File: src/rtl/axi_lite_reg_slave.sv
// AXI4-Lite responder: three RW data registers plus a read-only count of
// completed OKAY writes. Write and read channels run as independent FSMs.
module axi_lite_reg_slave #(
    parameter int unsigned DATA_WIDTH = 32,
    parameter int unsigned ADDR_WIDTH = 8,
    parameter int unsigned RESP_WIDTH = 3,
    parameter int unsigned BASE_ADDR  = 0
) (
    input  logic                    s_axi_aclk,
    input  logic                    s_axi_aresetn,
    input  logic [ADDR_WIDTH-1:0]   s_axi_awaddr,
    input  logic                    s_axi_awvalid,
    output logic                    s_axi_awready,
    input  logic [DATA_WIDTH-1:0]   s_axi_wdata,
    input  logic [DATA_WIDTH/8:0]   s_axi_wstrb,
    input  logic                    s_axi_wvalid,
    output logic                    s_axi_wready,
    output logic [RESP_WIDTH-1:0]   s_axi_bresp,
    output logic                    s_axi_bvalid,
    input  logic                    s_axi_bready,
    input  logic [ADDR_WIDTH-1:0]   s_axi_araddr,
    input  logic                    s_axi_arvalid,
    output logic                    s_axi_arready,
    output logic [DATA_WIDTH-1:0]   s_axi_rdata,
    output logic [RESP_WIDTH-1:0]   s_axi_rresp,
    output logic                    s_axi_rvalid,
    input  logic                    s_axi_rready
);

    localparam int unsigned NUM_BYTES = DATA_WIDTH / 8;
    localparam logic [RESP_WIDTH-1:0] RESP_OKAY   = RESP_WIDTH'(0);
    localparam logic [RESP_WIDTH-1:0] RESP_SLVERR = RESP_WIDTH'(2);

    typedef enum logic [1:0] {W_IDLE, W_EXEC, W_RESP} wstate_t;
    typedef enum logic       {R_IDLE, R_DATA}         rstate_t;

    // True when the address misses the 16-byte window or is not word aligned
    function automatic logic addr_err(input logic [ADDR_WIDTH-1:0] a);
        logic [31:0] a32;
        a32 = 32'(a);
        return (a32 < BASE_ADDR) || ((a32 - BASE_ADDR) >= 32'd16) || (a[1:0] != 2'b00);
    endfunction

    // Word index of the address within the window
    function automatic logic [1:0] addr_idx(input logic [ADDR_WIDTH-1:0] a);
        return 2'((32'(a) - BASE_ADDR) >> 2);
    endfunction

    wstate_t                 r_wstate;
    rstate_t                 r_rstate;
    logic                    r_awready;
    logic                    r_wready;
    logic                    r_aw_held;
    logic                    r_w_held;
    logic [ADDR_WIDTH-1:0]   r_awaddr;
    logic [DATA_WIDTH-1:0]   r_wdata;
    logic [NUM_BYTES-1:0]    r_wstrb;
    logic [RESP_WIDTH-1:0]   r_bresp;
    logic                    r_bvalid;
    logic                    r_arready;
    logic [DATA_WIDTH-1:0]   r_rdata;
    logic [RESP_WIDTH-1:0]   r_rresp;
    logic                    r_rvalid;
    logic [DATA_WIDTH-1:0]   r_reg0;
    logic [DATA_WIDTH-1:0]   r_reg1;
    logic [DATA_WIDTH-1:0]   r_reg2;
    logic [DATA_WIDTH-1:0]   r_wcount;

    logic [1:0]              w_wr_idx;
    logic                    w_wr_ok;
    logic [1:0]              w_rd_idx;
    logic                    w_rd_err;
    logic [DATA_WIDTH-1:0]   w_rd_data;
    logic                    w_unused_strb;

    // The strobe MSB only exists to match the bus port width
    assign w_unused_strb = s_axi_wstrb[NUM_BYTES];

    // Write decode: OKAY only for an aligned in-window access to REG0..REG2
    assign w_wr_idx = addr_idx(r_awaddr);
    assign w_wr_ok  = !addr_err(r_awaddr) && (w_wr_idx != 2'd3);

    // Read decode and register mux from current state
    assign w_rd_idx = addr_idx(s_axi_araddr);
    assign w_rd_err = addr_err(s_axi_araddr);
    always_comb begin
        w_rd_data = '0;
        case (w_rd_idx)
            2'd0:    w_rd_data = r_reg0;
            2'd1:    w_rd_data = r_reg1;
            2'd2:    w_rd_data = r_reg2;
            default: w_rd_data = r_wcount;
        endcase
    end

    // Write channel FSM: latch AW/W beats, commit, then hold the response
    always_ff @(posedge s_axi_aclk or negedge s_axi_aresetn) begin
        if (!s_axi_aresetn) begin
            r_wstate  <= W_IDLE;
            r_awready <= 1'b0;
            r_wready  <= 1'b0;
            r_aw_held <= 1'b0;
            r_w_held  <= 1'b0;
            r_awaddr  <= '0;
            r_wdata   <= '0;
            r_wstrb   <= '0;
            r_bresp   <= '0;
            r_bvalid  <= 1'b0;
            r_reg0    <= '0;
            r_reg1    <= '0;
            r_reg2    <= '0;
            r_wcount  <= '0;
        end else begin
            case (r_wstate)
                W_IDLE: begin
                    if (r_awready && s_axi_awvalid) begin
                        r_aw_held <= 1'b1;
                        r_awaddr  <= s_axi_awaddr;
                        r_awready <= 1'b0;
                    end else begin
                        r_awready <= !r_aw_held;
                    end
                    if (r_wready && s_axi_wvalid) begin
                        r_w_held <= 1'b1;
                        r_wdata  <= s_axi_wdata;
                        r_wstrb  <= s_axi_wstrb[NUM_BYTES-1:0];
                        r_wready <= 1'b0;
                    end else begin
                        r_wready <= !r_w_held;
                    end
                    if (r_aw_held && r_w_held) begin
                        r_wstate <= W_EXEC;
                    end
                end
                W_EXEC: begin
                    if (w_wr_ok) begin
                        for (int b = 0; b < NUM_BYTES; b++) begin
                            if (r_wstrb[b]) begin
                                case (w_wr_idx)
                                    2'd0:    r_reg0[b*8 +: 8] <= r_wdata[b*8 +: 8];
                                    2'd1:    r_reg1[b*8 +: 8] <= r_wdata[b*8 +: 8];
                                    default: r_reg2[b*8 +: 8] <= r_wdata[b*8 +: 8];
                                endcase
                            end
                        end
                        r_wcount <= r_wcount + DATA_WIDTH'(1);
                    end
                    r_bresp  <= w_wr_ok ? RESP_OKAY : RESP_SLVERR;
                    r_bvalid <= 1'b1;
                    r_wstate <= W_RESP;
                end
                W_RESP: begin
                    if (s_axi_bready) begin
                        r_bvalid  <= 1'b0;
                        r_aw_held <= 1'b0;
                        r_w_held  <= 1'b0;
                        r_awready <= 1'b1;
                        r_wready  <= 1'b1;
                        r_wstate  <= W_IDLE;
                    end
                end
                default: r_wstate <= W_IDLE;
            endcase
        end
    end

    // Read channel FSM: capture on AR handshake, hold until R handshake
    always_ff @(posedge s_axi_aclk or negedge s_axi_aresetn) begin
        if (!s_axi_aresetn) begin
            r_rstate  <= R_IDLE;
            r_arready <= 1'b0;
            r_rdata   <= '0;
            r_rresp   <= '0;
            r_rvalid  <= 1'b0;
        end else begin
            case (r_rstate)
                R_IDLE: begin
                    if (r_arready && s_axi_arvalid) begin
                        r_rdata   <= w_rd_err ? '0 : w_rd_data;
                        r_rresp   <= w_rd_err ? RESP_SLVERR : RESP_OKAY;
                        r_rvalid  <= 1'b1;
                        r_arready <= 1'b0;
                        r_rstate  <= R_DATA;
                    end else begin
                        r_arready <= 1'b1;
                    end
                end
                R_DATA: begin
                    if (s_axi_rready) begin
                        r_rvalid  <= 1'b0;
                        r_arready <= 1'b1;
                        r_rstate  <= R_IDLE;
                    end
                end
                default: r_rstate <= R_IDLE;
            endcase
        end
    end

    assign s_axi_awready = r_awready;
    assign s_axi_wready  = r_wready;
    assign s_axi_bresp   = r_bresp;
    assign s_axi_bvalid  = r_bvalid;
    assign s_axi_arready = r_arready;
    assign s_axi_rdata   = r_rdata;
    assign s_axi_rresp   = r_rresp;
    assign s_axi_rvalid  = r_rvalid;

endmodule

File: config.mk
export PLATFORM = asap7
export DESIGN_NAME = axi_lite_reg_slave
export DESIGN_NICKNAME = d
export VERILOG_FILES = /design/src/rtl/axi_lite_reg_slave.sv
export SDC_FILE = /design/constraint.sdc
export NUM_CORES = 1
export LEC_CHECK = 0
export ABC_CLOCK_PERIOD_IN_PS = 320
export BUFFER_PORTS_ARGS = -buffer_cell BUFx2_ASAP7_75t_R
export CORE_AREA = 1 1 22.2 22.4
export CORNER = TC
export DETAILED_ROUTE_END_ITERATION = 10
export DIE_AREA = 0 0 23.2 23.4
export HOLD_SLACK_MARGIN = 8.0
export PLACE_DENSITY = 0.58
export SYNTH_ARGS = -nofsm -noshare
export SYNTH_HDL_FRONTEND = slang
export SYNTH_SLANG_ARGS = --single-unit
File: constraint.sdc
# times in ps, capacitances in fF
create_clock -name s_axi_aclk -period 320 [get_ports s_axi_aclk]
set_input_delay 64 -clock s_axi_aclk [delete_from_list [all_inputs] [get_ports s_axi_aclk]]
set_output_delay 64 -clock s_axi_aclk [all_outputs]
set_load 2 [all_outputs]
=== Word-level counts from Yosys, hierarchy flattened ===
Cells that the tools add are included.

* Equal/unequal tests: 12
* Mux-type cells: 27
* Reductions and logical operators: 40
* $add $sub $neg: 1
* Magnitude comparators: 2
* Bitwise logic cells: 2

{| class="wikitable"
|+ Operators by type and width
! kind !! number
|-
| case mux 32 bit (3 select lines) || 1
|-
| AND reduction 4 bit || 12
|-
| adder 32 x 1 -> 32 bit (second input constant) || 1
|-
| 2-to-1 mux 32 bit || 1
|-
| greater-or-equal comparator 8 x 5 -> 1 bit (second input constant) || 2
|-
| case mux 1 bit (2 select lines) || 8
|-
| AND reduction 2 bit || 8
|-
| inequality test 2 bit (second input constant) || 7
|-
| 2-to-1 mux 1 bit || 12
|-
| 2-to-1 mux 2 bit || 4
|-
| nonzero test 2 bit || 4
|-
| equality test 2 x 1 -> 1 bit (second input constant) || 3
|-
| logical NOT 2 bit || 3
|-
| case mux 2 bit (3 select lines) || 1
|-
| AND reduction 3 bit || 2
|-
| logical AND 1 bit || 5
|-
| equality test 2 bit (second input constant) || 2
|-
| logical NOT 1 bit || 3
|-
| logical OR 1 bit || 2
|-
| NOT 1 bit || 2
|-
| OR reduction 2 bit || 1
|}

* Output and inout port bits: 43
* Register bits: 220
* Logic and storage cells: 112

=== Depth between registers and ports, before layout ===
Gate-level depths: netlist (run 1).

* Depth in word-level cells: 5
* Depth in mapped cells: 8

=== Least setup slack after synthesis (run 1) ===
OpenSTA, ideal clock, no wires.

* Path kind: reg-to-reg
* Start point: register r_wcount[4]
* End point: register r_wcount[22]
* Setup time: 18.9 ps
* Path buffers: 0
* Stages on the path, launching flop included: 6
* Arrival: 308.4 ps
* Slack: -7.3 ps
* Cell sequence: DFFASRHQNx1 OR4x1 OR5x1 OR4x1 OR5x1 XOR2x2

* Cells in the longest elaborated chain, start to end: 1

{| class="wikitable"
|+ Ends and longest elaborated chain
! what !! RTL line !! text
|-
| start: declaration || 67 || <nowiki>logic [DATA_WIDTH-1:0] r_wcount;</nowiki>
|-
| start signal: assignment || 146 || <nowiki>r_wcount <= r_wcount + DATA_WIDTH'(1);</nowiki>
|-
| adder 32 x 1 -> 32 bit || 146 ||
|}

Every way passes these cells.
A chain may end at the register's enable or synchronous reset.

=== Worst setup path in the final report (run 1) ===
* Start point: register r_wcount[2]
* End point: register r_wcount[25]

The elaborated chain is that of the path after synthesis.

==> results of run 1 <==
[cell type report]
cell class,count,area (sq um),area share
clock inverters,2,0.160,0.000828
well taps,156,4.55,0.0235
multi-input cells,612,62.8,0.324
flip-flops and latches,216,81.9,0.423
tie cells,220,9.62,0.0497
repair buffers,262,21.3,0.110
inverters,132,5.77,0.0298
clock buffers,49,7.63,0.0394
[metrics by stage]
| step | area, sq um | total power [mW] | hold slack [ps] |
|---|---|---|---|
| floorplan | 164 | 1.79 | 42.8 |
| global placement | 178 | 1.93 | 56.8 |
| detailed placement | 178 | 1.94 | 57.1 |
| CTS | 193 | 2.71 | 8.05 |
| global route | 194 | 2.81 | 8.12 |
| finish | 194 | 2.70 | 13.1 |
[timing repair]
item                                    in CTS  in global routing
pin swaps                                    5                  6
hold endpoints to repair                    97                  5
gates resized for setup                      4                  1
setup buffers                                5                  6
cloned                                       1                  0
hold buffers                                83                  3
endpoints found under the setup margin      12                 16
[cell families (layout without fill, tap and decap cells)]
family	Yosys count	after routing
AO/OA/AOI/OAI	294	294
XOR/XNOR	27	27
buffers and inverters	197	445
flip-flops	216	216
other	2	220
AND/OR/NAND/NOR	290	291
[routing by layer]
metal	GRT usage	up-vias
M7	0	-
M6	0	0
M5	0.0179	2
M4	0.0159	95
M3	0.151	458
M2	0.183	6153
M1	-	4111
[sequential cells by signal (all words and copies together) (netlist names), 2 cells and up]
| name | cells |
|---|---|
| r_reg2 | 32 |
| r_wcount | 32 |
| r_wdata | 32 |
| s_axi_rdata | 32 |
| r_reg1 | 32 |
| r_wstate | 2 |
| r_reg0 | 32 |
| r_awaddr | 8 |
| r_wstrb | 4 |
[power breakdown]
part           internal, mW  total, mW  switching, mW
Sequential            0.962       1.16          0.198
Clock                 0.449      0.742          0.293
Combinational         0.399      0.794          0.394
[synthesized netlist by cell type (all sizes together), types with 7 or more instances]
cell type / instances / area [sq um]
OR3: 19 / 1.68
DFFASRHQN: 216 / 81.9
AND3: 72 / 6.30
OAI21: 7 / 0.816
OA21: 62 / 6.33
OAI22: 32 / 4.67
XOR2: 22 / 3.53
NAND2: 70 / 6.12
AO21: 86 / 7.52
AND2: 53 / 4.64
BUF: 65 / 4.77
INV: 132 / 5.77
AOI21: 71 / 8.28
OA211: 33 / 3.85
OR4: 19 / 1.94
NOR2: 35 / 3.06
OR5: 10 / 1.17
[final timing paths]
path	startpoint	slack (ps)	endpoint	cells after the start
worst max-delay path	r_wcount[2]	7	r_wcount[25]	5
worst min-delay path	s_axi_wvalid	13	s_axi_wready	5
worst max register to register	r_wcount[2]	7	r_wcount[25]	5
worst min register to register	s_axi_rdata[14]	56	s_axi_rdata[14]	1
max in group asynchronous	s_axi_aresetn	219	r_reg0[31]	5
min in group asynchronous	s_axi_aresetn	24	r_wdata[14]	5
[worst min-delay path, delay by kind of cell]
kind            cells  cell delay (ps)
buf+inv             3               31
compound gates      2               34
==> results.sh, run 1 <==
export IMPL_maxCapViolations=0
export IMPL_fin_cells=1649
export IMPL_max_freq_mhz=3190
export IMPL_outcome="finished clean"
export IMPL_avgViaCountPerCell=6.56
export IMPL_slew_headroom=0.378
export IMPL_final_cell_mix="216 x DFFASRHQNx1, 216 x TIEHIx1, 189 x BUFx2, 132 x INVx1, 86 x AO21x1"
export IMPL_cp_slowest_stage_delay_ps=63
export IMPL_yosys_register_bits=216
export IMPL_hold_violations=0
export IMPL_route_vias_total=10800
export IMPL_drt_total_wl_microns=3350
export IMPL_clock_latency_ps=101
export IMPL_row_count=78
export IMPL_gp_congestion=0.566
export IMPL_synth_seq_area_share=0.529
export IMPL_hold_path_class="input port to register"
export IMPL_setup_viol=0
export IMPL_dp_hpwl_microns=2330
export IMPL_tns_ps=0
export IMPL_pin_count=103
export IMPL_cp_top_family="simple AND/OR/NAND/NOR gates"
export IMPL_fin_crit_ps=313
export IMPL_cts_root_buffer="BUFx4"
export IMPL_grt_max_degree=77
export IMPL_cts_tree="done"
export IMPL_yosys_warnings=1
export IMPL_port_buffers=97
export IMPL_routed_wl_m4_microns=248
export IMPL_drive_above_1_share=0.334
export IMPL_clock_skew_ps=8.10
export IMPL_critPathLaunchType="register"
export IMPL_synth_comb_area_leader="compound AO/OA/AOI/OAI gates"
export IMPL_leakagePower_nw=144
export IMPL_ys_flop_type="DFFASRHQNx1"
export IMPL_die_w_microns=23.2
export IMPL_worst_slack_ps=6.54
export IMPL_synth_area_sq_um=155
export IMPL_synthesis_instances=1026
export IMPL_syn_area_per_cell_sq_um=0.151
export IMPL_core_area_sq_um=446
export IMPL_wl_m2_microns=1390
export IMPL_grt_pass1_wl_microns=5360
export IMPL_crit_top_cell="OR4x1"
export IMPL_synth_async_reset_ratio=1.00
export IMPL_fillCellCount=2268
export IMPL_die_area_sq_um=543
export IMPL_end_kind="register"
export IMPL_synthSimpleGateAreaFrac=0.169
export IMPL_worst_pin_slew_ps=199
export IMPL_start_util=0.347
export IMPL_drtAntennaViolNets=0
export IMPL_fin_nets=1533
export IMPL_synth_distinct_cells=28
export IMPL_grt_ovfl_total=0
export IMPL_cts_reportedPaths_clkPinSlew_ps=16
export IMPL_arrival_ps=392
export IMPL_wl_per_cell_microns=2.03
export IMPL_synthAdderAreaFrac=0
export IMPL_m3WireLength_microns=1620
export IMPL_slowest_stage="OR5x2"
export IMPL_drt_iter0_drc=279
export IMPL_synth_xor_area_share=0.0280
export IMPL_cp_max_fo=5
export IMPL_diodes=0
export IMPL_first_global_vias=10100
export IMPL_clockBufferDepth=3
export IMPL_powerDensity_nw_per_um2=13900
export IMPL_critPathKind="register to register"
export IMPL_ctsHtreeMaxLevel=1
export IMPL_die_height_microns=23.4
export IMPL_synth_compound_area_share=0.206
export IMPL_track_usage=0.0750
export IMPL_post_route_util=0.434
export IMPL_cts_sinks=216
export IMPL_worstPathBufferInverterCount=0
export IMPL_syn_to_final_growth_pct=25.1
export IMPL_slew_viol_final=0
export IMPL_required_ps=398
export IMPL_numCtsBuffers=29
export IMPL_pre_cts_ws_ps=-11.2
export IMPL_crit_chain="OR4x1, OR3x2, OR5x2, OR4x1, XOR2x2"
export IMPL_drt_pass1_iter_count=4
export IMPL_min_period_over_period=0.980
export IMPL_drc=0
export IMPL_ir_drop_v=0.00443
export IMPL_dp_cells=1500
export IMPL_rsz0062_at_grt="false"
Power figures use the tool's default switching activity.
==> run 2: changes to the inputs <==
--- a/config.mk
+++ b/config.mk
@@ -14,3 +14,3 @@
 export HOLD_SLACK_MARGIN = 8.0
-export PLACE_DENSITY = 0.58
+export PLACE_DENSITY = 0.62
 export SYNTH_ARGS = -nofsm -noshare
==> constraint.sdc (replaced) <==
# times in ps, capacitances in fF
create_clock -name s_axi_aclk -period 320 [get_ports s_axi_aclk]
set_input_delay 48 -clock s_axi_aclk [delete_from_list [all_inputs] [get_ports s_axi_aclk]]
set_output_delay 48 -clock s_axi_aclk [all_outputs]
set_load 2 [all_outputs]
==> run 2 against run 1 <==
Against the previous run:
- sequential power is essentially flat
- first-iteration DRC count shrank 2.5%
- non-clock buffer count grew 43
- wire length shrank 1.0%
- critical path type unchanged
- critical endpoint unchanged
==> results.sh, run 2 (synthesis gave the netlist of run 1 again) <==
export IMPL_wl_per_cell_microns=1.97
export IMPL_drc=0
export IMPL_cts_reportedPaths_clkPinSlew_ps=16
export IMPL_maxCapViolations=0
export IMPL_drtAntennaViolNets=0
export IMPL_cts_tree="done"
export IMPL_post_route_util=0.440
export IMPL_wl_m2_microns=1360
export IMPL_row_count=78
export IMPL_hold_depth=6
export IMPL_clock_skew_ps=7.54
export IMPL_track_usage=0.0735
export IMPL_avgViaCountPerCell=6.53
export IMPL_whs_ps=14.5
export IMPL_end_kind="register"
export IMPL_routed_wl_m4_microns=265
export IMPL_fin_cells=1689
export IMPL_reg2reg_depth=5
export IMPL_ctsHtreeMaxLevel=1
export IMPL_grt_max_degree=49
export IMPL_cts_sinks=216
export IMPL_start_util=0.347
export IMPL_diodes=0
export IMPL_dp_cells=1495
export IMPL_core_area_sq_um=446
export IMPL_drt_total_wl_microns=3320
export IMPL_grt_ovfl_total=0
export IMPL_clock_latency_ps=101
export IMPL_dp_hpwl_microns=2280
export IMPL_min_period_over_period=0.990
export IMPL_m3WireLength_microns=1620
export IMPL_pin_count=103
export IMPL_gp_congestion=0.567
export IMPL_worst_slack_ps=3.27
export IMPL_die_height_microns=23.4
export IMPL_numCtsBuffers=28
export IMPL_required_ps=399
export IMPL_final_area_sq_um=196
export IMPL_hold_path_class="input port to register"
export IMPL_fillCellCount=2259
export IMPL_drt_iter0_drc=272
export IMPL_slew_headroom=0.419
export IMPL_place_area_sq_um=178
export IMPL_critPathLaunchType="register"
export IMPL_power_total_mw=2.71
export IMPL_final_common_cell="BUFx2"
export IMPL_die_area_sq_um=543
export IMPL_tns_ps=0
export IMPL_cts_root_buffer="BUFx4"
export IMPL_r2r_slack_ps=3
export IMPL_syn_to_final_growth_pct=26.7
export IMPL_grt_pass1_wl_microns=5300
export IMPL_slew_viol_final=0
export IMPL_first_global_vias=10400
export IMPL_pre_cts_ws_ps=-3.17
export IMPL_rsz0062_at_grt="true"
export IMPL_hold_violations=0
export IMPL_max_freq_mhz=3160
export IMPL_drt_pass1_iter_count=4
export IMPL_ir_drop_v=0.00509
export IMPL_clockBufferDepth=3
export IMPL_route_vias_total=11000
export IMPL_arrival_ps=396
export IMPL_fin_crit_ps=317
export IMPL_setup_viol=0
export IMPL_fin_nets=1575
export IMPL_drive_above_1_share=0.354
export IMPL_die_w_microns=23.2
export IMPL_outcome="finished clean"
export IMPL_worst_pin_slew_ps=186
export IMPL_cp_max_fo=6
export IMPL_port_buffers=97
export IMPL_critPathKind="register to register"
export IMPL_final_cell_mix="241 x BUFx2, 216 x DFFASRHQNx1, 216 x TIEHIx1, 132 x INVx1, 86 x AO21x1"
export IMPL_powerDensity_nw_per_um2=13800
export IMPL_leakagePower_nw=145
-- run 2: cell types whose count changed in the layout (fill, tap and decap cells not counted) --
| cell | before | now |
|---|---|---|
| NAND3x2 | 0 | 1 |
| BUFx6f | 17 | 14 |
| CKINVDCx5p33 | 0 | 1 |
| NAND3x1 | 1 | 0 |
| BUFx2 | 189 | 241 |
| AND5x1 | 1 | 2 |
| NAND2x1 | 67 | 64 |
| AND5x2 | 1 | 0 |
| BUFx10 | 3 | 1 |
| INVx4 | 1 | 0 |
| NAND2x2 | 3 | 6 |
| INVx3 | 1 | 0 |
| BUFx8 | 35 | 32 |
| BUFx3 | 64 | 61 |
-- run 2: layer usage --
metal | part of all wire | global-route usage
M7 | 0 | 0
M4 | 0.080 | 0.0170
M5 | 0.025 | 0.0127
M6 | 0 | 0
M2 | 0.41 | 0.182
M3 | 0.49 | 0.148
-- run 2: worst paths after layout --
check,startpoint,end
min,s_axi_wvalid,s_axi_wready
min reg2reg,s_axi_rdata[18],s_axi_rdata[18]
max reg2reg,r_wcount[3],r_wcount[25]
min in group asynchronous,s_axi_aresetn,r_wdata[26]
max,r_wcount[3],r_wcount[25]
max in group asynchronous,s_axi_aresetn,s_axi_rdata[11]
-- run 2: cell type report --
type,instances,area [sq um],share of cell area
tie cells,220,9.62,0.0491
repair buffers,305,24.1,0.123
multi-input cells,612,62.9,0.321
well taps,156,4.55,0.0232
inverters,132,5.77,0.0294
clock buffers,47,6.91,0.0352
flip-flops and latches,216,81.9,0.418
clock inverters,1,0.321,0.00164
-- run 2: where the power goes --
group          internal [mW]  total (mW)  switching (mW)  leakage [nW]
logic                  0.450       0.862           0.412           103
registers              0.962        1.16           0.199          32.5
clock network          0.400       0.690           0.290          9.20
-- run 2: what timing repair did --
action                                  4_1_cts  5_1_grt
gates cloned                                  1        0
hold buffers                                135        0
endpoints found under the setup margin        3       14
setup buffers                                 3        7
endpoints found under the hold margin       167        0
pin swaps                                     3        8
resized for setup                             1        7
-- run 2: critical path, stage by stage, from the launching register on --
cell	delay (ps)
DFFASRHQNx1	60
OR4x1	44
OR3x2	42
OR5x2	68
OR4x1	44
XOR2x2	34
==> run 3: changes to the inputs <==
Settings changed: CAP_MARGIN set to 20, CTS_BUF_LIST set to BUFx16f_ASAP7_75t_R.
==> run 3 against run 2 <==
Against the previous run:
- sequential cell count unchanged
- core utilization down 2.1 points
- clock power down 8.7%
- worst hold slack worse by 0.84 ps
- final cell count down 7.6%
- first-iteration DRC count up 10%
- cell area down 4.9%
- total power down 5.7%
- global-route usage down 0.27 points
- worst setup slack better by 5.7 ps
- clock skew down 0.49 ps
==> results.sh, run 3 (synthesis gave the netlist of run 1 again) <==
export IMPL_cp_slowest_stage_delay_ps=70
export IMPL_drtAntennaViolNets=0
export IMPL_arrival_ps=359
export IMPL_hold_path_class="input port to register"
export IMPL_crit_top_cell="OR3x1"
export IMPL_cts_reportedPaths_clkPinSlew_ps=19
export IMPL_slew_headroom=0.425
export IMPL_fin_crit_ps=311
export IMPL_min_period_over_period=0.972
export IMPL_powerDensity_nw_per_um2=13700
export IMPL_die_height_microns=23.4
export IMPL_rsz0062_at_grt="true"
export IMPL_fin_nets=1457
export IMPL_ir_drop_v=0.00558
export IMPL_leakagePower_nw=136
export IMPL_row_count=78
export IMPL_cts_sinks=216
export IMPL_setup_viol=0
export IMPL_die_area_sq_um=543
export IMPL_numCtsBuffers=15
export IMPL_whs_ps=13.7
export IMPL_track_usage=0.0708
export IMPL_pin_count=103
export IMPL_die_w_microns=23.2
export IMPL_clock_latency_ps=70
export IMPL_final_cell_mix="216 x DFFASRHQNx1, 216 x TIEHIx1, 134 x INVx1, 129 x BUFx2, 86 x AO21x1"
export IMPL_crit_chain="OR3x1, OR3x1, OR5x2, OR4x1, XOR2x2"
export IMPL_hold_depth=3
export IMPL_required_ps=368
export IMPL_fillCellCount=2208
export IMPL_maxCapViolations=0
export IMPL_end_kind="register"
export IMPL_route_vias_total=10400
export IMPL_gp_congestion=0.567
export IMPL_max_freq_mhz=3220
export IMPL_core_area_sq_um=446
export IMPL_grt_max_degree=49
export IMPL_slew_viol_final=0
export IMPL_start_util=0.347
export IMPL_diodes=0
export IMPL_drc=0
export IMPL_first_global_vias=9782
export IMPL_avgViaCountPerCell=6.69
export IMPL_cts_tree="done"
export IMPL_drt_total_wl_microns=3210
export IMPL_critPathKind="register to register"
export IMPL_grt_pass1_wl_microns=5110
export IMPL_outcome="finished clean"
export IMPL_reg2reg_depth=5
export IMPL_cts_root_buffer="BUFx16f"
export IMPL_drt_pass1_iter_count=3
export IMPL_slowest_stage="DFFASRHQNx1"
export IMPL_worst_pin_slew_ps=184
export IMPL_drt_iter0_drc=300
export IMPL_critPathLaunchType="register"
export IMPL_multi_input_area_sq_um=62.7
export IMPL_ctsHtreeMaxLevel=1
export IMPL_clockBufferDepth=3
export IMPL_syn_to_final_growth_pct=20.5
export IMPL_seqCellArea_sq_um=81.9
export IMPL_port_buffers=97
export IMPL_dp_hpwl_microns=2280
export IMPL_hold_violations=0
export IMPL_cp_max_fo=6
export IMPL_grt_ovfl_total=0
export IMPL_clock_skew_ps=7.05
export IMPL_wl_per_cell_microns=2.06
export IMPL_power_total_mw=2.56
export IMPL_drive_above_1_share=0.290
==> run 3: changes by cell type in the layout (fill, tap and decap cells not counted), sizes merged <==
| cell | change |
|---|---|
| BUF | -137 |
| INV | +8 |
==> run 3: final cells by class <==
cell class / count / share of cell area
inverters: 132 / 0.0309
multi-input cells: 612 / 0.336
flip-flops and latches: 216 / 0.439
tie cells: 220 / 0.0516
clock buffers: 15 / 0.0258
well taps: 156 / 0.0244
clock inverters: 9 / 0.00438
repair buffers: 200 / 0.0881
==> run 3: what timing repair did <==
item,in CTS,in global routing
resized for setup,1,3
hold endpoints to repair,71,0
gates cloned,1,0
pin swaps,2,7
setup endpoints to repair,3,11
setup buffers,2,4
hold buffers,34,0
==> run 3: path summary, 6_finish.rpt <==
kind	from	end	slack, ps
worst max register to register	r_wcount[11]	r_wcount[25]	9
worst max-delay path	r_wcount[11]	r_wcount[25]	9
worst min-delay path	s_axi_wdata[3]	r_wdata[3]	14
min in group asynchronous	s_axi_aresetn	r_wdata[26]	22
max in group asynchronous	s_axi_aresetn	s_axi_rdata[12]	222
worst min register to register	s_axi_rdata[18]	s_axi_rdata[18]	56
==> run 3: worst max-delay path: cells and delay by family, from the launching register on <==
| family | cells | cell delay (ps) |
|---|---|---|
| xor gates and xnor gates | 1 | 34 |
| DFF | 1 | 70 |
| and+or+nand+nor | 4 | 187 |
==> run 3: through the flow <==
stage | setup TNS [ps] | cells | utilization | worst slack [ps] | area (sq um)
after CTS | 0 | 1556 | 0.417 | 0.617 | 186
after global routing | -7.96 | 1560 | 0.418 | -2.76 | 187
after global placement | -1.95 | 1495 | 0.398 | -1.27 | 178
after floorplan | -3.29 | 1244 | - | -1.42 | 164
after detailed placement | -6.19 | 1495 | 0.398 | -3.17 | 178
final | 0 | 1560 | 0.418 | 8.97 | 187
==> run 3: metal layers <==
layer	wire length (microns)	part of all wire	up-vias	GRT usage
M1	-	-	3945	-
M2	1310	0.41	5929	0.178
M3	1550	0.48	492	0.141
M4	271	0.084	72	0.0164
M5	76	0.024	0	0.0110
M6	0	0	0	0
M7	0	0	-	0
==> run 3: report_power, final <==
part | leakage [nW] | switching (mW) | internal, mW
clock network | 8.34 | 0.295 | 0.335
logic | 95.0 | 0.387 | 0.382
registers | 32.5 | 0.198 | 0.962
